==> src/rtl/ball_motion.sv <==
// ---------------------------------------------------------------------------
// ball_motion
//   Per-frame ball physics engine. Keeps position and direction for CNT ball
//   slots. Each frame_tick walks the slots one per cycle, moving live balls by
//   SPEED px per axis, bouncing them off the left/right/top walls and the
//   paddle, and dropping balls that reach the bottom of the playfield.
//
// Ports
//   clk, rst     system clock, synchronous active-high reset
//   frame_tick   1-cycle pulse, starts one physics update (ignored when busy)
//   launch       1-cycle pulse, spawns a ball above the paddle at launch_x
//   launch_x     spawn x
//   paddle_x     left edge of the paddle
//   radius       ball radius in px
//   xs, ys       packed ball positions; ball i is xs[i*10+:10] / ys[i*10+:10]
//   active       per-slot live flags
//   busy         update in progress (high for exactly CNT cycles)
//   lost         1-cycle pulse when a ball drops out of the bottom
//   all_lost     no ball is live
// ---------------------------------------------------------------------------
module ball_motion #(
    parameter int CNT      = 3,
    parameter int H_MAX    = 640,
    parameter int V_MAX    = 480,
    parameter int SPEED    = 2,
    parameter int PADDLE_Y = 440,
    parameter int PADDLE_W = 64
) (
    input  logic              clk,
    input  logic              rst,
    input  logic              frame_tick,
    input  logic              launch,
    input  logic [9:0]        launch_x,
    input  logic [9:0]        paddle_x,
    input  logic [5:0]        radius,
    output logic [CNT*10-1:0] xs,
    output logic [CNT*10-1:0] ys,
    output logic [CNT-1:0]    active,
    output logic              busy,
    output logic              lost,
    output logic              all_lost
);
    localparam int IW = (CNT > 1) ? $clog2(CNT) : 1;

    // All physics arithmetic is 11 bits wide so x+SPEED+radius cannot wrap.
    localparam logic [10:0] SPD   = 11'(SPEED);
    localparam logic [10:0] H_LIM = 11'(H_MAX);
    localparam logic [10:0] V_LIM = 11'(V_MAX);
    localparam logic [10:0] PY    = 11'(PADDLE_Y);
    localparam logic [10:0] PW    = 11'(PADDLE_W);

    typedef enum logic {IDLE, UPDATE} state_e;

    state_e              state_q, state_d;
    logic [IW-1:0]       idx_q, idx_d;
    logic [CNT-1:0][9:0] x_q, x_d, y_q, y_d;
    logic [CNT-1:0]      dx_q, dx_d, dy_q, dy_d, act_q, act_d;
    logic                pend_q, pend_d;
    logic                lost_q, lost_d;

    // Operands of the slot being processed this cycle.
    logic [9:0] cur_x, cur_y;
    logic       cur_dx, cur_dy;

    // NOTE: every signal driven from always_comb gets a default first so no
    // path leaves it unassigned and no latch is inferred.
    always_comb begin
        cur_x  = '0;
        cur_y  = '0;
        cur_dx = 1'b0;
        cur_dy = 1'b0;
        for (int i = 0; i < CNT; i++) begin
            if (idx_q == IW'(i)) begin
                cur_x  = x_q[i];
                cur_y  = y_q[i];
                cur_dx = dx_q[i];
                cur_dy = dy_q[i];
            end
        end
    end

    logic [10:0] x11, y11, r11, px11;
    assign x11  = {1'b0, cur_x};
    assign y11  = {1'b0, cur_y};
    assign r11  = {5'd0, radius};
    assign px11 = {1'b0, paddle_x};

    // Horizontal rule.
    logic [9:0] nx;
    logic       ndx;
    always_comb begin
        nx  = cur_x;
        ndx = cur_dx;
        if (cur_dx) begin
            if (x11 + SPD + r11 >= H_LIM) begin
                nx  = 10'(H_LIM - 11'd1 - r11);
                ndx = 1'b0;
            end else begin
                nx = 10'(x11 + SPD);
            end
        end else begin
            if (x11 < r11 + SPD) begin
                nx  = 10'(r11);
                ndx = 1'b1;
            end else begin
                nx = 10'(x11 - SPD);
            end
        end
    end

    // Vertical rule. The paddle is only checked on the frame that carries the
    // ball across its top surface; once past that plane the ball falls through.
    logic       paddle_hit;
    logic [9:0] ny;
    logic       ndy, drop;
    assign paddle_hit = (y11 + r11 < PY) && (y11 + SPD + r11 >= PY) &&
                        (x11 >= px11) && (x11 <= px11 + PW - 11'd1);

    always_comb begin
        ny   = cur_y;
        ndy  = cur_dy;
        drop = 1'b0;
        if (!cur_dy) begin
            if (y11 < r11 + SPD) begin
                ny  = 10'(r11);
                ndy = 1'b1;
            end else begin
                ny = 10'(y11 - SPD);
            end
        end else if (paddle_hit) begin
            ny  = 10'(PY - r11 - 11'd1);
            ndy = 1'b0;
        end else if (y11 + SPD + r11 >= V_LIM) begin
            drop = 1'b1;
        end else begin
            ny = 10'(y11 + SPD);
        end
    end

    // Lowest-index free slot; scanning downwards lets the lowest index win.
    logic          free_ok;
    logic [IW-1:0] free_idx;
    always_comb begin
        free_ok  = 1'b0;
        free_idx = '0;
        for (int i = CNT - 1; i >= 0; i--) begin
            if (!act_q[i]) begin
                free_ok  = 1'b1;
                free_idx = IW'(i);
            end
        end
    end

    always_comb begin
        state_d = state_q;
        idx_d   = idx_q;
        x_d     = x_q;
        y_d     = y_q;
        dx_d    = dx_q;
        dy_d    = dy_q;
        act_d   = act_q;
        pend_d  = pend_q;
        lost_d  = 1'b0;
        case (state_q)
            IDLE: begin
                if (frame_tick) begin
                    state_d = UPDATE;
                    idx_d   = '0;
                    if (launch) pend_d = 1'b1;
                end else if (launch || pend_q) begin
                    // One spawn per cycle; a fresh launch alongside a pending
                    // one stays pending. Spawns into a full table are dropped.
                    pend_d = pend_q && launch;
                    for (int i = 0; i < CNT; i++) begin
                        if (free_ok && free_idx == IW'(i)) begin
                            x_d[i]   = launch_x;
                            y_d[i]   = 10'(PY - r11 - 11'd1);
                            dx_d[i]  = 1'b1;
                            dy_d[i]  = 1'b0;
                            act_d[i] = 1'b1;
                        end
                    end
                end
            end
            UPDATE: begin
                if (launch) pend_d = 1'b1;
                for (int i = 0; i < CNT; i++) begin
                    if (idx_q == IW'(i) && act_q[i]) begin
                        if (drop) begin
                            act_d[i] = 1'b0;
                            lost_d   = 1'b1;
                        end else begin
                            x_d[i]  = nx;
                            y_d[i]  = ny;
                            dx_d[i] = ndx;
                            dy_d[i] = ndy;
                        end
                    end
                end
                if (idx_q == IW'(CNT - 1)) state_d = IDLE;
                else                       idx_d   = idx_q + IW'(1);
            end
            default: state_d = IDLE;
        endcase
    end

    // NOTE: state registers use non-blocking assignments so every register
    // samples pre-edge values regardless of statement order.
    always_ff @(posedge clk) begin
        if (rst) begin
            // NOTE: the ball table is real state visible on the outputs, so it
            // is cleared by reset rather than left to power-up contents.
            state_q <= IDLE;
            idx_q   <= '0;
            x_q     <= '0;
            y_q     <= '0;
            dx_q    <= '0;
            dy_q    <= '0;
            act_q   <= '0;
            pend_q  <= 1'b0;
            lost_q  <= 1'b0;
        end else begin
            state_q <= state_d;
            idx_q   <= idx_d;
            x_q     <= x_d;
            y_q     <= y_d;
            dx_q    <= dx_d;
            dy_q    <= dy_d;
            act_q   <= act_d;
            pend_q  <= pend_d;
            lost_q  <= lost_d;
        end
    end

    assign xs       = x_q;
    assign ys       = y_q;
    assign active   = act_q;
    assign busy     = (state_q == UPDATE);
    assign lost     = lost_q;
    assign all_lost = ~|act_q;

endmodule

==> config.mk <==
export PLATFORM = asap7
export DESIGN_NAME = ball_motion
export DESIGN_NICKNAME = d
export VERILOG_FILES = /design/src/rtl/ball_motion.sv
export SDC_FILE = /design/constraint.sdc
export NUM_CORES = 1
export LEC_CHECK = 0
export BUFFER_PORTS_ARGS = -buffer_cell BUFx3_ASAP7_75t_R
export CAP_MARGIN = 20
export CORE_MARGIN = 1
export CORE_UTILIZATION = 64
export CORNER = TC
export DETAILED_ROUTE_END_ITERATION = 12
export PLACE_DENSITY = 0.86
export SLEW_MARGIN = 20
export SYNTH_ARGS = -nofsm -noshare
export SYNTH_HDL_FRONTEND = slang
export SYNTH_SLANG_ARGS = --single-unit
==> constraint.sdc <==
# times in ps, capacitances in fF
create_clock -name clk -period 1621 [get_ports clk]
set_input_delay 0 -clock clk [delete_from_list [all_inputs] [get_ports clk]]
set_output_delay 0 -clock clk [all_outputs]
set_load 3 [all_outputs]
==> asap7_excerpts/config.mk <==
# Excerpt of asap7/config.mk
# A value set with ?= is a default, which the design's own settings replace.
export DONT_USE_CELLS          = *x1p*_ASAP7* *xp*_ASAP7*
export DONT_USE_CELLS          += SDF* ICG*
export IO_PLACER_H             ?= M4
export IO_PLACER_V             ?= M5
export PLACE_DENSITY ?= 0.60
export MIN_ROUTING_LAYER       ?= M2
export MIN_CLK_ROUTING_LAYER   ?= M4
export MAX_ROUTING_LAYER       ?= M7
==> asap7_excerpts/tech.lef <==
# Excerpt of asap7/lef/asap7_tech_1x_201209.lef
LAYER M1
  TYPE ROUTING ;
  DIRECTION VERTICAL ;
  PITCH 0.036 ;
  WIDTH 0.018 ;
END M1
LAYER M2
  TYPE ROUTING ;
  DIRECTION HORIZONTAL ;
  WIDTH 0.018 ;
  PITCH 0.045 0.036 ;
END M2
LAYER M3
  TYPE ROUTING ;
  DIRECTION VERTICAL ;
  PITCH 0.036 ;
  WIDTH 0.018 ;
END M3
LAYER M4
  TYPE ROUTING ;
  DIRECTION HORIZONTAL ;
  PITCH 0.048 ;
  WIDTH 0.024 ;
END M4
LAYER M5
  TYPE ROUTING ;
  DIRECTION VERTICAL ;
  PITCH 0.048 ;
  WIDTH 0.024 ;
END M5
LAYER M6
  TYPE ROUTING ;
  DIRECTION HORIZONTAL ;
  PITCH 0.064 ;
  WIDTH 0.032 ;
END M6
LAYER M7
  TYPE ROUTING ;
  DIRECTION VERTICAL ;
  PITCH 0.064 ;
  WIDTH 0.032 ;
  TYPE ROUTING ;
  DIRECTION VERTICAL ;
END M7
# Excerpt of asap7/lef/asap7sc7p5t_28_R_1x_220121a.lef
SITE asap7sc7p5t
  CLASS CORE ;
  SIZE 0.054 BY 0.270 ;
END asap7sc7p5t
==> asap7_excerpts/setRC.tcl <==
# Excerpt of asap7/setRC.tcl
# kohm/um and fF/um, for estimates until the routed wires are extracted.
set_layer_rc -layer M2 -resistance 4.62311E-02 -capacitance 1.84542E-01
set_layer_rc -layer M3 -resistance 3.63251E-02 -capacitance 1.53955E-01
set_layer_rc -layer M4 -resistance 2.03083E-02 -capacitance 1.89434E-01
set_layer_rc -layer M5 -resistance 1.93005E-02 -capacitance 1.71593E-01
set_layer_rc -layer M6 -resistance 1.18619E-02 -capacitance 1.76146E-01
set_layer_rc -layer M7 -resistance 1.25311E-02 -capacitance 1.47030E-01
set_wire_rc -signal -resistance 3.23151E-02 -capacitance 1.73323E-01
set_wire_rc -clock -resistance 5.13971E-02 -capacitance 1.44549E-01
==> asap7_excerpts/cells.lib <==
/* Excerpt of the cell library that the flow read, with its values unchanged. It holds, for a
   selection of cell families, the type with the most total area after synthesis of run 1. It also
   covers part of the worst setup path after synthesis of run 1. Some of that path's arcs have their
   delay table, in full. Of an arc's conditions, only those that set its delay on the path are kept.
   All files have the units and conditions of the first. Everything else is left out. */
/* asap7/lib/NLDM/asap7sc7p5t_AO_RVT_TT_nldm_211120.lib.gz */
library (asap7sc7p5t_AO_RVT_TT_nldm_211120) {
  delay_model : table_lookup;
  capacitive_load_unit (1,ff);
  leakage_power_unit : "1pW";
  time_unit : "1ps";
  voltage_unit : "1V";
  nom_temperature : 25;
  nom_voltage : 0.7;
  operating_conditions (PVT_0P7V_25C) {
    process : 1;
    temperature : 25;
    voltage : 0.7;
  }
  lu_table_template (delay_template_7x7_x1) {
    variable_1 : input_net_transition;
    variable_2 : total_output_net_capacitance;
  }
  cell (AOI21x1_ASAP7_75t_R) {
    area : 0.11664;
    pin (Y) {
      direction : output;
      function : "(!A1 * !B) + (!A2 * !B)";
      timing () {
        related_pin : "A1";
        timing_sense : negative_unate;
        timing_type : combinational;
        cell_rise (delay_template_7x7_x1) {
          index_1 ("5, 10, 20, 40, 80, 160, 320");
          index_2 ("0.36, 0.72, 1.44, 2.88, 5.76, 11.52, 23.04");
          values ( \
            "8.22399, 9.76198, 12.7172, 18.4167, 29.631, 51.928, 96.4664", \
            "9.4793, 11.0027, 13.9756, 19.7324, 31.0021, 53.3398, 97.9314", \
            "11.3523, 13.1862, 16.4899, 22.2574, 33.635, 56.0495, 100.545", \
            "14.0244, 16.2676, 20.1967, 27.066, 38.7575, 61.2457, 105.968", \
            "17.652, 20.5983, 25.655, 34.1031, 48.176, 71.9546, 116.575", \
            "22.6712, 26.352, 33.1994, 44.1674, 61.6613, 90.2957, 138.16", \
            "30.0148, 35.0415, 43.6457, 58.3242, 81.2766, 117.094, 175.025" \
          );
        }
      }
    }
    pin (A1) {
      direction : input;
      capacitance : 1.11252;
    }
    pin (A2) {
      direction : input;
      capacitance : 0.963289;
    }
    pin (B) {
      direction : input;
      capacitance : 1.13437;
    }
  }
}
/* asap7/lib/NLDM/asap7sc7p5t_INVBUF_RVT_TT_nldm_220122.lib.gz */
library (asap7sc7p5t_INVBUF_RVT_TT_nldm_211120) {
  lu_table_template (delay_template_7x7_x1) {
    variable_1 : input_net_transition;
    variable_2 : total_output_net_capacitance;
  }
  cell (BUFx12f_ASAP7_75t_R) {
    area : 0.26244;
    pin (Y) {
      direction : output;
      function : "A";
      timing () {
        related_pin : "A";
        timing_sense : positive_unate;
        timing_type : combinational;
        cell_fall (delay_template_7x7_x1) {
          index_1 ("5, 10, 20, 40, 80, 160, 320");
          index_2 ("5.76, 11.52, 23.04, 46.08, 92.16, 184.32, 368.64");
          values ( \
            "16.2531, 18.6136, 22.5512, 29.5339, 42.7988, 68.9533, 121.104", \
            "18.1214, 20.4883, 24.4453, 31.4325, 44.7167, 70.8636, 122.995", \
            "21.6225, 23.9807, 27.9103, 34.9016, 48.1752, 74.3416, 126.496", \
            "27.5888, 30.0249, 34.0631, 41.1239, 54.4568, 80.5981, 132.747", \
            "35.7581, 38.3931, 42.6129, 49.87, 63.2443, 89.4197, 141.538", \
            "46.9161, 49.8208, 54.4359, 61.9201, 75.4442, 101.596, 153.748", \
            "62.2664, 65.6266, 70.7808, 78.7848, 92.6449, 118.666, 170.649" \
          );
        }
      }
    }
    pin (A) {
      direction : input;
      capacitance : 2.34288;
    }
  }
}
/* asap7/lib/NLDM/asap7sc7p5t_OA_RVT_TT_nldm_211120.lib.gz */
library (asap7sc7p5t_OA_RVT_TT_nldm_211120) {
  lu_table_template (delay_template_7x7_x1) {
    variable_1 : input_net_transition;
    variable_2 : total_output_net_capacitance;
  }
  cell (OA211x2_ASAP7_75t_R) {
    area : 0.11664;
    leakage_power () {
      value : 158.446;
    }
    pin (Y) {
      direction : output;
      function : "(A1 * B * C) + (A2 * B * C)";
      timing () {
        related_pin : "C";
        timing_sense : positive_unate;
        timing_type : combinational;
        when : "(A1 * A2 * B)";
        cell_fall (delay_template_7x7_x1) {
          index_1 ("5, 10, 20, 40, 80, 160, 320");
          index_2 ("1.44, 2.88, 5.76, 11.52, 23.04, 46.08, 92.16");
          values ( \
            "37.0058, 41.0607, 47.5157, 58.1901, 77.7215, 115.512, 190.652", \
            "38.6479, 42.7264, 49.1665, 59.8445, 79.4002, 117.215, 192.336", \
            "42.104, 46.1781, 52.5883, 63.3702, 82.926, 120.724, 195.861", \
            "49.774, 53.8421, 60.2916, 71.0875, 90.6308, 128.458, 203.58", \
            "64.0913, 68.2256, 74.6866, 85.4773, 104.973, 142.811, 217.838", \
            "86.499, 91.0953, 98.195, 109.334, 129.061, 166.855, 241.953", \
            "118.42, 123.889, 131.769, 143.737, 163.894, 201.632, 276.585" \
          );
        }
      }
    }
    pin (A1) {
      direction : input;
      capacitance : 0.488092;
    }
    pin (A2) {
      direction : input;
      capacitance : 0.516908;
    }
    pin (B) {
      direction : input;
      capacitance : 0.393812;
    }
    pin (C) {
      direction : input;
      capacitance : 0.404454;
    }
  }
}
/* asap7/lib/NLDM/asap7sc7p5t_SEQ_RVT_TT_nldm_220123.lib */
library (asap7sc7p5t_SEQ_RVT_TT_nldm_220123) {
  cell (DFFHQNx1_ASAP7_75t_R) {
    area : 0.2916;
    leakage_power () {
      value : 229.737;
    }
    pin (QN) {
      direction : output;
      function : "IQN";
    }
    pin (CLK) {
      direction : input;
      capacitance : 0.474736;
    }
    pin (D) {
      direction : input;
      capacitance : 0.558822;
    }
    ff (IQN,IQNN) {
      clocked_on : "CLK";
      next_state : "!D";
    }
  }
}
/* asap7/lib/NLDM/asap7sc7p5t_SIMPLE_RVT_TT_nldm_211120.lib.gz */
library (asap7sc7p5t_SIMPLE_RVT_TT_nldm_211120) {
  cell (NAND2x1_ASAP7_75t_R) {
    area : 0.08748;
    leakage_power () {
      value : 91.2355;
    }
    pin (Y) {
      direction : output;
      function : "(!A) + (!B)";
    }
    pin (A) {
      direction : input;
      capacitance : 0.990183;
    }
    pin (B) {
      direction : input;
      capacitance : 0.990331;
    }
  }
  cell (XNOR2x2_ASAP7_75t_R) {
    area : 0.16038;
    leakage_power () {
      value : 236.537;
    }
    pin (Y) {
      direction : output;
      function : "(A * B) + (!A * !B)";
    }
    pin (A) {
      direction : input;
      capacitance : 0.972655;
    }
    pin (B) {
      direction : input;
      capacitance : 0.940348;
    }
  }
}
# [The excerpt's cells in the synthesized netlist of run 1]
[synth_cells_by_type] cell="DFFHQNx1" n=74 area_um2=21.578
[synth_cells_by_type] cell="OA211x2" n=80 area_um2=9.331
[synth_cells_by_type] cell="NAND2x1" n=83 area_um2=7.261
[synth_cells_by_type] cell="XNOR2x2" n=34 area_um2=5.453
[synth_cells_by_type] cell="AOI21x1" n=33 area_um2=3.849
[synth_cells_by_type] cell="BUFx12f" n=3 area_um2=0.787
[synth_cells_by_type] cell="other types (42)" n=629 area_um2=60.536
[synth_cells_by_type] cell="total" n=936 area_um2=108.796

# [Slew, load and delay along the worst setup path after synthesis of run 1]
# No wires, ideal clock.
[synth_path_start] path_kind="register to register" launch_clk_at_ps=0.0
[synth_arcs] cell="DFFHQNx1" pins="CLK -> QN" edge_in_out="rise -> fall" input_slew_ps=0.0 fanout=5 output_load_fF=5.57 arc_delay_ps=68.8
[synth_arcs] cell="BUFx12f" pins="A -> Y" edge_in_out="fall -> fall" input_slew_ps=51.9 fanout=10 output_load_fF=8.96 arc_delay_ps=31.4
[synth_arcs] cell="BUFx12f" pins="A -> Y" edge_in_out="fall -> fall" input_slew_ps=12.2 fanout=10 output_load_fF=7.11 arc_delay_ps=19.4
[synth_arcs] cell="OA21x2" pins="A2 -> Y" edge_in_out="fall -> fall" input_slew_ps=9.4 fanout=3 output_load_fF=1.81 arc_delay_ps=25.9
[synth_arcs] cell="AO32x1" pins="B1 -> Y" edge_in_out="fall -> fall" input_slew_ps=12.8 fanout=3 output_load_fF=1.62 arc_delay_ps=34.6
[synth_arcs] cell="OA33x2" pins="A1 -> Y" edge_in_out="fall -> fall" input_slew_ps=17.8 fanout=3 output_load_fF=2.20 arc_delay_ps=46.0
[synth_arcs] cell="OA211x2" pins="B -> Y" edge_in_out="fall -> fall" input_slew_ps=19.8 fanout=2 output_load_fF=1.64 arc_delay_ps=40.6
[synth_arcs] cell="AO221x2" pins="A2 -> Y" edge_in_out="fall -> fall" input_slew_ps=16.3 fanout=5 output_load_fF=3.41 arc_delay_ps=44.1
[synth_arcs] cell="OA211x2" pins="C -> Y" edge_in_out="fall -> fall" input_slew_ps=21.4 fanout=4 output_load_fF=2.75 arc_delay_ps=46.3
[synth_arcs] cell="OR3x1" pins="B -> Y" edge_in_out="fall -> fall" input_slew_ps=20.1 fanout=1 output_load_fF=1.06 arc_delay_ps=32.7
[synth_arcs] cell="OA31x2" pins="A3 -> Y" edge_in_out="fall -> fall" input_slew_ps=14.4 fanout=6 output_load_fF=5.10 arc_delay_ps=34.2
[synth_arcs] cell="AO21x2" pins="A2 -> Y" edge_in_out="fall -> fall" input_slew_ps=25.4 fanout=5 output_load_fF=5.14 arc_delay_ps=37.6
[synth_arcs] cell="BUFx12f" pins="A -> Y" edge_in_out="fall -> fall" input_slew_ps=23.6 fanout=10 output_load_fF=8.23 arc_delay_ps=23.7
[synth_arcs] cell="AOI21x1" pins="A1 -> Y" edge_in_out="fall -> rise" input_slew_ps=10.4 fanout=3 output_load_fF=2.17 arc_delay_ps=17.0
[synth_arcs] cell="BUFx4f" pins="A -> Y" edge_in_out="rise -> rise" input_slew_ps=28.1 fanout=10 output_load_fF=8.64 arc_delay_ps=29.8
[synth_arcs] cell="OA21x2" pins="A2 -> Y" edge_in_out="rise -> rise" input_slew_ps=23.2 fanout=1 output_load_fF=0.57 arc_delay_ps=23.7
[synth_arcs] cell="OA21x2" pins="B -> Y" edge_in_out="rise -> rise" input_slew_ps=9.2 fanout=1 output_load_fF=0.56 arc_delay_ps=20.5
[synth_path_end] t_arrival_ps=576.3 required_time_ps=1602.8 setup_slack_ps=1026.5

==> qor.yml, run 1 <==
status:
  outcome: "finished, final reports clean"
floorplanning:
  start_util_pct: 66.2
  die_x_um: 15.0
  die_h_um: 15.0
  placementRows: 47
  die_area_um2: 226
  io_pins: 96
  core_um2: 164
grt:
  grt_max_degree: 51
  grt_remaining_overflow: 0
  grt_pass1_wl_mm: 4.15
  grt_pass1_vias: 8125
  grt_usage_pct: 14.1
clock_network:
  cts-hold-fix-buffers: 13
  clock_latency_ps: 64
  path_clk_slew_ps: 24
  cts_tree: "done"
  clockBufferDepth: 2
  cts-buffers-inserted: 9
  postCtsSetupBuffers: 0
  cts_resized: 0
  htreeDepth: 3
  clock_sinks: 74
  root_buffer: "BUFx4"
pwr:
  p_per_area_nw_per_um2: 1890
  ir_worst_vdd_mv: 0.649
  power_leakage_nw: 109
  power_uw: 223
yosys:
  yosysTopAreaCellShare_pct: 19.8
  avgSynthCellArea_um2: 0.116
  yosysMostFrequentCell: "INVx1"
  yosys-top-cells-count: "INVx1 (106), NAND2x1 (83), OA211x2 (80)"
  ys.flop_type: "DFFHQNx1"
  ys_async_sr_fraction_pct: 0
  synth.ff_latch_count: 74
  syn_nets: 966
  synthTopCellsByArea: "DFFHQNx1 (20%), OA211x2 (8.6%), NAND2x1 (6.7%)"
  yosysUniqueCellTypes: 48
  netlist.top_cell.by_area: "DFFHQNx1"
  yosys_warnings: 1
  seq_area_frac_synth_pct: 19.8
  synthCells: 936
  syn_area_um2: 109
final_layout:
  area_growth_pct: 8.38
  fill_cells: 922
  utilization_pct: 71.7
  diodes: 0
  nets: 1026
  final_layout_size_suffix_gt1_share_pct: 43.4
  design_area_um2: 118
timing:
  clock.fmax_mhz: 1190
  final.setup.worst_slack_ps: 779
  drv_slew: 0
  clock_skew_ps: 4.86
  worstMarginPinSlew_ps: 186
  setup_violations: 0
  finalHoldViolations: 0
  period_share_pct: 51.9
  rsz0062_at_grt: "false"
  max-slew-margin-rel_pct: 41.9
  period_needed_ps: 842
  finalSetupTns_ps: 0
critical_path:
  cpPeakStageDelay_ps: 96
  cp_cell_sequence: "BUFx3 -> INVx2 -> OR3x1 -> AO22x2 -> XNOR2x2 -> OA211x2 -> AO221x2 -> OA211x2 -> OR3x1 -> OA31x2 -> AO21x2 -> AOI221x1 -> BUFx3 -> OA21x2 -> OA21x2"
  path_delay_family: "compound AO/OA/AOI/OAI gates"
  slowest_stage: "DFFHQNx2"
  worstPathArrival_ps: 893
  crit_fanout: 50
  endpoint_kind: "flop"
  cp.required_ps: 1673
  critPathKind: "reg2reg"
  crit_buf_inv: 3
  worstSetupStartpointType: "flop"
placement:
  preCtsSetupSlack_ps: 791
  placed_cell_area_um2: 115
  gp_routability_congestion: 0.634
  io_buffers: 95
  hpwlAfterDp_mm: 2.03
route:
  drt-wirelength-per-cell_um: 2.47
  drt_iter0_drc: 314
  wl_m2_um: 889
  route.detailed.drc: 0
  routed_wl_mm: 2.71
  postRouteAntennaNets: 0
  dr.pass1.iters: 4
  viasPerCell: 8.46
  wl_m4_um: 356
  vias: 9259
  wl_m3_mm: 1.40
run:
  max_cap_viol_count: 0
min_path:
  hold_path.class: "in2reg"
area by class of cell:
cell class | count | area (µm²) | area share (%)
multi-input cells | 686 | 76.7 | 65.0
repair buffers | 116 | 10.1 | 8.54
inverters | 109 | 4.81 | 4.08
clock inverters | 2 | 0.146 | 0.124
well taps | 94 | 2.74 | 2.32
flip-flops and latches | 74 | 21.6 | 18.3
clock buffers | 14 | 1.85 | 1.57
cells in the final DEF, fill, tap and decap left out, types with 5 or more instances in the layout:
cell	n
AND3x1	38
AOI211x1	18
OA211x2	80
INVx1	106
XNOR2x2	34
XOR2x2	8
BUFx3	101
OA33x2	5
OR5x1	5
NOR2x1	19
NAND2x1	83
OAI21x1	23
DFFHQNx1	73
BUFx4	9
OA31x2	6
AO221x1	17
AOI21x1	33
OR3x1	42
AOI22x1	6
BUFx2	13
OA22x2	6
NAND3x1	5
AND2x2	38
AO22x1	6
MAJx2	9
AO21x1	61
OA222x2	6
OR4x1	9
OA21x2	52
AND4x1	6
OR2x2	38
sequential cells by signal, indices dropped and copies added, names as in the netlist:
signal  flops
pend_q      1
dy_q        3
ys         30
active      3
busy        1
dx_q        3
lost        1
idx_q       2
xs         30
worst reg2reg max path, stage delays in order, from the launching register on:
cell	delay (ps)
DFFHQNx2	96
BUFx3	83
INVx2	66
OR3x1	59
AO22x2	38
XNOR2x2	38
OA211x2	46
AO221x2	46
OA211x2	49
OR3x1	34
OA31x2	36
AO21x2	52
AOI221x1	64
BUFx3	63
OA21x2	40
OA21x2	21
power breakdown:
| part | switching, mW | internal (mW) |
|---|---|---|
| clock | 0.0192 | 0.0219 |
| combinational | 0.0640 | 0.0564 |
| sequential | 0.00259 | 0.0585 |
path summary, 6_finish.rpt:
path | depth (start not counted) | end | slack, ps | from
max | 15 | ys[5]$_SDFFE_PP0P_ | 779 | idx_q[1]$_SDFFE_PP0P_
min | 5 | xs[15]$_SDFFE_PP0P_ | 3 | launch_x[5]
max reg2reg | 15 | ys[5]$_SDFFE_PP0P_ | 779 | idx_q[1]$_SDFFE_PP0P_
min reg2reg | 2 | ys[27]$_SDFFE_PP0P_ | 65 | ys[27]$_SDFFE_PP0P_
metrics by stage:
step | hold WS [ps] | instances
2_1_floorplan | 27.5 | 936
3_3_place_gp | 49.6 | 1064
3_5_place_dp | 49.8 | 1066
4_1_cts | 2.34 | 1095
5_1_grt | 1.84 | 1095
6_report | 3.36 | 1095
per-layer routing:
metal	track usage (%)	vias up	share of wire, %
M3	30.6	756	52
M4	3.39	72	13
M6	0	0	0
M7	0	-	0
M2	31.5	4962	33
M1	-	3469	-
M5	2.41	0	2.1
logic make-up after synthesis:
logic type / synth area share, %
AO/OA/AOI/OAI: 38.5
XOR/XNOR: 6.35
adder cells (fa/ha/maj): 1.09
buffers and inverters: 9.68
flip-flops: 19.8
AND/OR/NAND/NOR: 24.5
No activity file was read; power rests on OpenSTA's default activity.
==> run 2: changes to the inputs <==
- ABC_AREA: not set -> 1
- CORE_UTILIZATION: 64 -> 54
- PLACE_DENSITY: 0.86 -> 0.77
- clock period: 1621 -> 680 ps (I/O delays scaled with it)
==> run 2 against run 1 <==
Sequential share of layout area fell by 0.12 points. Routed wire length fell by 11%. Count of clock-buffer cells in the layout fell by 2. Synthesized cell count is 1.2% lower. Utilization fell by 9.8 points. Maximum frequency up 29%. Worst setup slack lost 750 ps. Cell count increased by 4.1%. Via count decreased by 9.3%. Highest routed layer unchanged.
==> qor.yml, run 2 <==
clock_network:
  clockBufferDepth: 2  # unchanged
  clock_latency_ps: 64  # about the same
  htreeDepth: 3  # unchanged
  clock_sinks: 74  # unchanged
  path_clk_slew_ps: 24  # about the same
  cts_tree: "done"  # unchanged
  root_buffer: "BUFx4"  # unchanged
  postCtsSetupBuffers: 0  # unchanged
  cts-buffers-inserted: 9  # unchanged
final_layout:
  layout_commonest_cell: "INVx1"  # unchanged
  nets: 1064  # was 1,026
  final_layout_size_suffix_gt1_share_pct: 34.6  # was 43.4%
  area_growth_pct: 12.1  # was 8.38%
  final_cell_mix: "INVx1 (146), BUFx3 (108), NAND2x1 (91), AOI21x1 (86), NOR2x1 (77)"  # was INVx1 (106), BUFx3 (101), NAND2x1 (83), OA211x2 (80), DFFHQNx1 (73)
  diodes: 0  # unchanged
  utilization_pct: 61.9  # was 71.7%
route:
  routed_wl_mm: 2.40  # was 2.71 mm
  vias: 8398  # was 9,259
  viasPerCell: 7.37  # was 8.46
  drt_iter0_drc: 151  # was 314
  route.detailed.drc: 0  # unchanged
  dr.pass1.iters: 4  # unchanged
  postRouteAntennaNets: 0  # unchanged
  drt-wirelength-per-cell_um: 2.11  # was 2.47 µm
pwr:
  p_per_area_nw_per_um2: 4220  # was 1890 nW/µm²
  power_uw: 501  # was 223 µW
  power_leakage_nw: 107  # was 109 nW
  ir_worst_vdd_mv: 1.32  # was 0.649 mV
critical_path:
  crit_fanout: 22  # was 50
  slowest_stage: "DFFHQNx2"  # unchanged
  cp.required_ps: 730  # was 1673 ps
  cpPeakStageDelay_ps: 87  # was 96 ps
  path_delay_family: "simple AND/OR/NAND/NOR gates"  # was compound AO/OA/AOI/OAI gates
  cp_cell_sequence: "BUFx3 -> NAND2x2 -> NOR2x1 -> NOR3x2 -> INVx4 -> XOR2x2 -> NOR2x1 -> INVx1 -> OAI21x1 -> NAND2x1 -> AOI21x1 -> NAND2x1 -> OAI21x1 -> NAND3x2 -> NAND2x2 -> AND3x4 -> NOR2x2 -> INVx3 -> AO21x1 -> AOI21x1"  # was BUFx3 -> INVx2 -> OR3x1 -> AO22x2 -> XNOR2x2 -> OA211x2 -> AO221x2 -> OA211x2 -> OR3x1 -> OA31x2 -> AO21x2 -> AOI221x1 -> BUFx3 -> OA21x2 -> OA21x2
  crit_buf_inv: 4  # was 3
  endpoint_kind: "flop"  # unchanged
  worstSetupStartpointType: "flop"  # unchanged
  critPathKind: "reg2reg"  # unchanged
  worstPathArrival_ps: 701  # was 893 ps
grt:
  grt_remaining_overflow: 0  # unchanged
  grt_pass1_wl_mm: 3.76  # was 4.15 mm
  grt_usage_pct: 11.2  # was 14.1%
  grt_pass1_vias: 7382  # was 8,125
  grt_max_degree: 43  # was 51
yosys:
  yosysUniqueCellTypes: 42  # was 48
  synthTopCellsByArea: "DFFHQNx1 (20%), AOI21x1 (9.5%), XOR2x2 (8.0%)"  # was DFFHQNx1 (20%), OA211x2 (8.6%), NAND2x1 (6.7%)
  yosysMostFrequentCell: "INVx1"  # unchanged
  yosys-top-cells-count: "INVx1 (146), NAND2x1 (91), AOI21x1 (86)"  # was INVx1 (106), NAND2x1 (83), OA211x2 (80)
  synth.ff_latch_count: 74  # unchanged
  synthCells: 925  # was 936
  yosysTopAreaCellShare_pct: 20.4  # was 19.8%
  syn_area_um2: 106  # was 109 µm²
  netlist.top_cell.by_area: "DFFHQNx1"  # unchanged
  avgSynthCellArea_um2: 0.115  # was 0.116 µm²
  ys_async_sr_fraction_pct: 0  # unchanged
  yosys_warnings: 1  # unchanged
  ys.flop_type: "DFFHQNx1"  # unchanged
  seq_area_frac_synth_pct: 20.4  # was 19.8%
  syn_nets: 955  # was 966
floorplanning:
  die_x_um: 16.0  # was 15.0 µm
  start_util_pct: 55.2  # was 66.2%
  die_h_um: 16.0  # was 15.0 µm
  placementRows: 51  # was 47
  die_area_um2: 256  # was 226 µm²
  core_um2: 192  # was 164 µm²
  io_pins: 96  # unchanged
placement:
  io_buffers: 95  # unchanged
  gp_routability_congestion: 0.595  # was 0.634
  hpwlAfterDp_mm: 1.89  # was 2.03 mm
timing:
  max-slew-margin-rel_pct: 26.2  # was 41.9%
  rsz0062_at_grt: "false"  # unchanged
  period_needed_ps: 652  # was 842 ps
  drv_slew: 0  # unchanged
  clock.fmax_mhz: 1530  # was 1190 MHz
  hold_slack_ps: 1.69  # was 3.36 ps
  period_share_pct: 95.8  # was 51.9%
  clock_skew_ps: 5.46  # was 4.86 ps
  finalHoldViolations: 0  # unchanged
  finalSetupTns_ps: 0  # unchanged
  setup_violations: 0  # unchanged
  worstMarginPinSlew_ps: 236  # was 186 ps
min_path:
  hold_path.class: "in2reg"  # unchanged
run:
  max_cap_viol_count: 0  # unchanged
status:
  outcome: "finished, final reports clean"  # unchanged
==> run 2: through the flow <==
stage	instances	worst slack [ps]	area [µm²]
2_1_floorplan	925	109	106
3_3_place_gp	1097	16.7	115
3_5_place_dp	1097	6.61	115
4_1_cts	1140	4.64	119
5_1_grt	1140	3.66	119
6_report	1140	28.3	119
==> run 2: per-layer routing <==
layer  track usage [%]  vias up  wire (µm)
M1                   -     3254          -
M2                28.6     4541        963
M3                21.5      534       1130
M4                2.16       69        250
M5                2.29        0         61
M6                   0        0          0
M7                   0        -          0
==> run 2: worst reg2reg max path, stage by stage, from the launching register on <==
cell	delay [ps]
DFFHQNx2	87
BUFx3	40
NAND2x2	29
NOR2x1	26
NOR3x2	29
INVx4	23
XOR2x2	48
NOR2x1	18
INVx1	18
OAI21x1	14
NAND2x1	16
AOI21x1	30
NAND2x1	24
OAI21x1	22
NAND3x2	26
NAND2x2	15
AND3x4	33
NOR2x2	43
INVx3	46
AO21x1	39
AOI21x1	13
==> run 2: kinds of logic (layout without fill, tap and decap cells) <==
kind of cell / Yosys count / count (layout) / synth area share [%]
simple gates: 270 / 270 / 26.0
compound gates: 321 / 321 / 33.8
fa+ha+maj: 8 / 8 / 0.991
xor+xnor: 59 / 59 / 8.93
flops: 74 / 74 / 20.4
buf+inv: 193 / 306 / 9.87
==> run 2: timing repair <==
| action | in CTS | in global routing |
|---|---|---|
| hold buffers | 28 | 0 |
| resized for setup | 0 | 5 |
| setup endpoints to repair | 0 | 48 |
| endpoints found under the hold margin | 43 | 0 |
==> run 2: path summary, 6_finish.rpt <==
kind	depth (start not counted)	slack, ps	from	end
hold / removal	5	2	launch_x[2]	xs[12]$_SDFFE_PP0P_
hold reg to reg	1	53	dx_q[1]$_SDFFE_PP0P_	dx_q[1]$_SDFFE_PP0P_
setup reg to reg	20	28	idx_q[0]$_SDFFE_PP0P_	ys[7]$_SDFFE_PP0P_
setup / recovery	20	28	idx_q[0]$_SDFFE_PP0P_	ys[7]$_SDFFE_PP0P_
==> run 2: final cells by class <==
| cell class | instances | area [µm²] |
|---|---|---|
| inverters | 155 | 7.06 |
| multi-input cells | 658 | 73.9 |
| clock buffers | 12 | 1.44 |
| well taps | 102 | 2.97 |
| fillers | 1071 | 73.1 |
| clock inverters | 3 | 0.248 |
| flip-flops and latches | 74 | 21.6 |
| repair buffers | 136 | 11.5 |
==> run 2: where the power goes <==
part	switching [mW]	internal, mW	total, mW
sequential	0.00552	0.141	0.146
clock	0.0458	0.0408	0.0867
combinational	0.158	0.110	0.268
total	0.210	0.291	0.501
==> run 3: changes to the inputs <==
- CAP_MARGIN: 20 -> 40
- CORE_UTILIZATION: 54 -> 55
- CTS_BUF_LIST: not set -> BUFx4_ASAP7_75t_R BUFx8_ASAP7_75t_R
- PLACE_DENSITY: 0.77 -> 0.78
==> run 3 against run 2 <==
Sequential share of layout area about the same. Combinational power about the same. Highest routed layer unchanged. Utilization increased by 0.32 points. Power decreased by 1.6%. Largest power group unchanged. Clock power decreased by 9.9%. Sequential power about the same.
==> qor.yml, run 3 (synthesis gave the netlist of run 2 again) <==
route:
  dr.pass1.iters: 4  # unchanged
  viasPerCell: 7.38  # was 7.37
  route.detailed.drc: 0  # unchanged
  routed_wl_mm: 2.46  # was 2.40 mm
  vias: 8393  # was 8,398
  drt_iter0_drc: 111  # was 151
  drt-wirelength-per-cell_um: 2.16  # was 2.11 µm
  postRouteAntennaNets: 0  # unchanged
timing:
  drv_slew: 0  # unchanged
  finalHoldViolations: 0  # unchanged
  rsz0062_at_grt: "false"  # unchanged
  max-slew-margin-rel_pct: 26.4  # was 26.2%
  worstMarginPinSlew_ps: 235  # was 236 ps
  clock_skew_ps: 3.93  # was 5.46 ps
  setup_violations: 0  # unchanged
  period_needed_ps: 648  # was 652 ps
  hold_slack_ps: 2.26  # was 1.69 ps
  period_share_pct: 95.3  # was 95.8%
  finalSetupTns_ps: 0  # unchanged
  clock.fmax_mhz: 1540  # was 1530 MHz
  final.setup.worst_slack_ps: 31.6  # was 28.3 ps
critical_path:
  worstSetupStartpointType: "flop"  # unchanged
  crit_buf_inv: 3  # was 4
  path_delay_family: "simple AND/OR/NAND/NOR gates"  # unchanged
  slowest_stage: "DFFHQNx2"  # unchanged
  r2r_cells: 19  # was 20
  cp.required_ps: 729  # was 730 ps
  cp_cell_sequence: "BUFx3 -> NAND3x1 -> NAND3x1 -> NAND2x2 -> NOR2x1 -> NAND2x1 -> NOR2x1 -> XOR2x2 -> AND2x2 -> INVx1 -> NOR3x1 -> NOR2x2 -> NAND3x2 -> NAND2x2 -> AND3x4 -> NOR2x2 -> INVx3 -> AO21x1 -> AOI21x1"  # was BUFx3 -> NAND2x2 -> NOR2x1 -> NOR3x2 -> INVx4 -> XOR2x2 -> NOR2x1 -> INVx1 -> OAI21x1 -> NAND2x1 -> AOI21x1 -> NAND2x1 -> OAI21x1 -> NAND3x2 -> NAND2x2 -> AND3x4 -> NOR2x2 -> INVx3 -> AO21x1 -> AOI21x1
  worstReg2RegStart: "idx_q[1]$_SDFFE_PP0P_"  # was idx_q[0]$_SDFFE_PP0P_
  ff2ff_setup_slack_ps: 32  # was 28 ps
  critPathKind: "reg2reg"  # unchanged
  worstPathArrival_ps: 697  # was 701 ps
  r2r_end: "ys[25]$_SDFFE_PP0P_"  # was ys[7]$_SDFFE_PP0P_
  endpoint_kind: "flop"  # unchanged
  cpPeakStageDelay_ps: 88  # was 87 ps
  crit_fanout: 22  # unchanged
clock_network:
  clock_latency_ps: 63  # was 64 ps
  clockBufferDepth: 2  # unchanged
  cts_tree: "done"  # unchanged
  clock_sinks: 74  # unchanged
  cts-buffers-inserted: 9  # unchanged
  htreeDepth: 3  # unchanged
  root_buffer: "BUFx4"  # unchanged
  path_clk_slew_ps: 22  # was 24 ps
grt:
  grt_remaining_overflow: 0  # unchanged
  grt_pass1_wl_mm: 3.84  # was 3.76 mm
  grt_usage_pct: 12.0  # was 11.2%
  grt_pass1_vias: 7562  # was 7,382
  grt_max_degree: 43  # unchanged
floorplanning:
  io_pins: 96  # unchanged
  placementRows: 51  # unchanged
  die_h_um: 15.9  # was 16.0 µm
  die_area_um2: 252  # was 256 µm²
  die_x_um: 15.9  # was 16.0 µm
  core_um2: 190  # was 192 µm²
  start_util_pct: 55.7  # was 55.2%
pwr:
  power_leakage_nw: 106  # was 107 nW
  ir_worst_vdd_mv: 1.34  # was 1.32 mV
  power_uw: 493  # was 501 µW
  p_per_area_nw_per_um2: 4160  # was 4220 nW/µm²
min_path:
  hold_path.class: "in2reg"  # unchanged
  whs_path_depth: 5  # unchanged
  hold_path.startpoint: "frame_tick"  # was launch_x[2]
  timing.hold.worst_endpoint: "busy$_SDFF_PP0_"  # was xs[12]$_SDFFE_PP0P_
placement:
  io_buffers: 95  # unchanged
  preCtsSetupSlack_ps: 14.8  # was 6.61 ps
  hpwlAfterDp_mm: 1.93  # was 1.89 mm
  gp_routability_congestion: 0.585  # was 0.595
final_layout:
  nets: 1062  # was 1,064
  fill_cells: 1073  # was 1,071
  final_layout_size_suffix_gt1_share_pct: 34.3  # was 34.6%
  final_cell_mix: "INVx1 (146), BUFx3 (108), NAND2x1 (91), AOI21x1 (86), NOR2x1 (77)"  # unchanged
  layout_commonest_cell: "INVx1"  # unchanged
  diodes: 0  # unchanged
  area_growth_pct: 11.8  # was 12.1%
  utilization_pct: 62.2  # was 61.9%
run:
  max_cap_viol_count: 0  # unchanged
status:
  outcome: "finished, final reports clean"  # unchanged
run 3: routing by layer:
metal / routed length [µm] / vias up / GRT usage (%) / part of all wire (%)
M7: 0 / - / 0 / 0
M6: 0 / 0 / 0 / 0
M5: 58 / 0 / 2.25 / 2.4
M4: 302 / 65 / 3.07 / 12
M3: 1170 / 572 / 23.5 / 48
M2: 929 / 4507 / 29.4 / 38
M1: - / 3249 / - / -
run 3: repair_timing:
item,4_1_cts,5_1_grt
setup endpoints to repair,0,47
endpoints found under the hold margin,43,0
resized for setup,0,3
hold buffers,25,0
setup buffers,0,0
run 3: area by class of cell:
type | count | area [µm²] | area share [%]
flip-flops and latches | 74 | 21.6 | 18.2
repair buffers | 134 | 11.4 | 9.64
multi-input cells | 658 | 73.9 | 62.4
clock buffers | 12 | 1.30 | 1.10
well taps | 102 | 2.97 | 2.51
clock inverters | 3 | 0.190 | 0.160
inverters | 155 | 7.06 | 5.96
run 3: metrics by stage:
step	area, µm²	std cells
2_1_floorplan	106	925
3_3_place_gp	115	1098
3_5_place_dp	115	1098
4_1_cts	118	1138
5_1_grt	118	1138
6_report	118	1138
run 3: how the worst max path moves through the flow:
| stage | end | cells after the start | startpoint |
|---|---|---|---|
| 3_5_place_dp | ys[25]$_SDFFE_PP0P_ | 20 | idx_q[1]$_SDFFE_PP0P_ |
| 4_1_cts | ys[25]$_SDFFE_PP0P_ | 20 | idx_q[1]$_SDFFE_PP0P_ |
| 2_1_floorplan | ys[28]$_SDFFE_PP0P_ | 19 | idx_q[0]$_SDFFE_PP0P_ |
| 5_1_grt | xs[14]$_SDFFE_PP0P_ | 20 | idx_q[1]$_SDFFE_PP0P_ |
| 3_3_place_gp | ys[24]$_SDFFE_PP0P_ | 20 | idx_q[1]$_SDFFE_PP0P_ |
| 6_report | ys[25]$_SDFFE_PP0P_ | 19 | idx_q[1]$_SDFFE_PP0P_ |
run 3: report_power, final:
group / total, mW / internal [mW] / switching [mW] / leakage [nW]
logic: 0.269 / 0.110 / 0.159 / 88.2
clock network: 0.0781 / 0.0351 / 0.0429 / 1.73
registers: 0.146 / 0.141 / 0.00507 / 16.5
total: 0.493 / 0.286 / 0.207 / 106
run 3: worst register-to-register path: stages (launching register included):
cell	delay (ps)
DFFHQNx2	88
BUFx3	38
NAND3x1	22
NAND3x1	28
NAND2x2	35
NOR2x1	18
NAND2x1	19
NOR2x1	19
XOR2x2	49
AND2x2	34
INVx1	20
NOR3x1	23
NOR2x2	21
NAND3x2	23
NAND2x2	16
AND3x4	34
NOR2x2	39
INVx3	53
AO21x1	42
AOI21x1	15
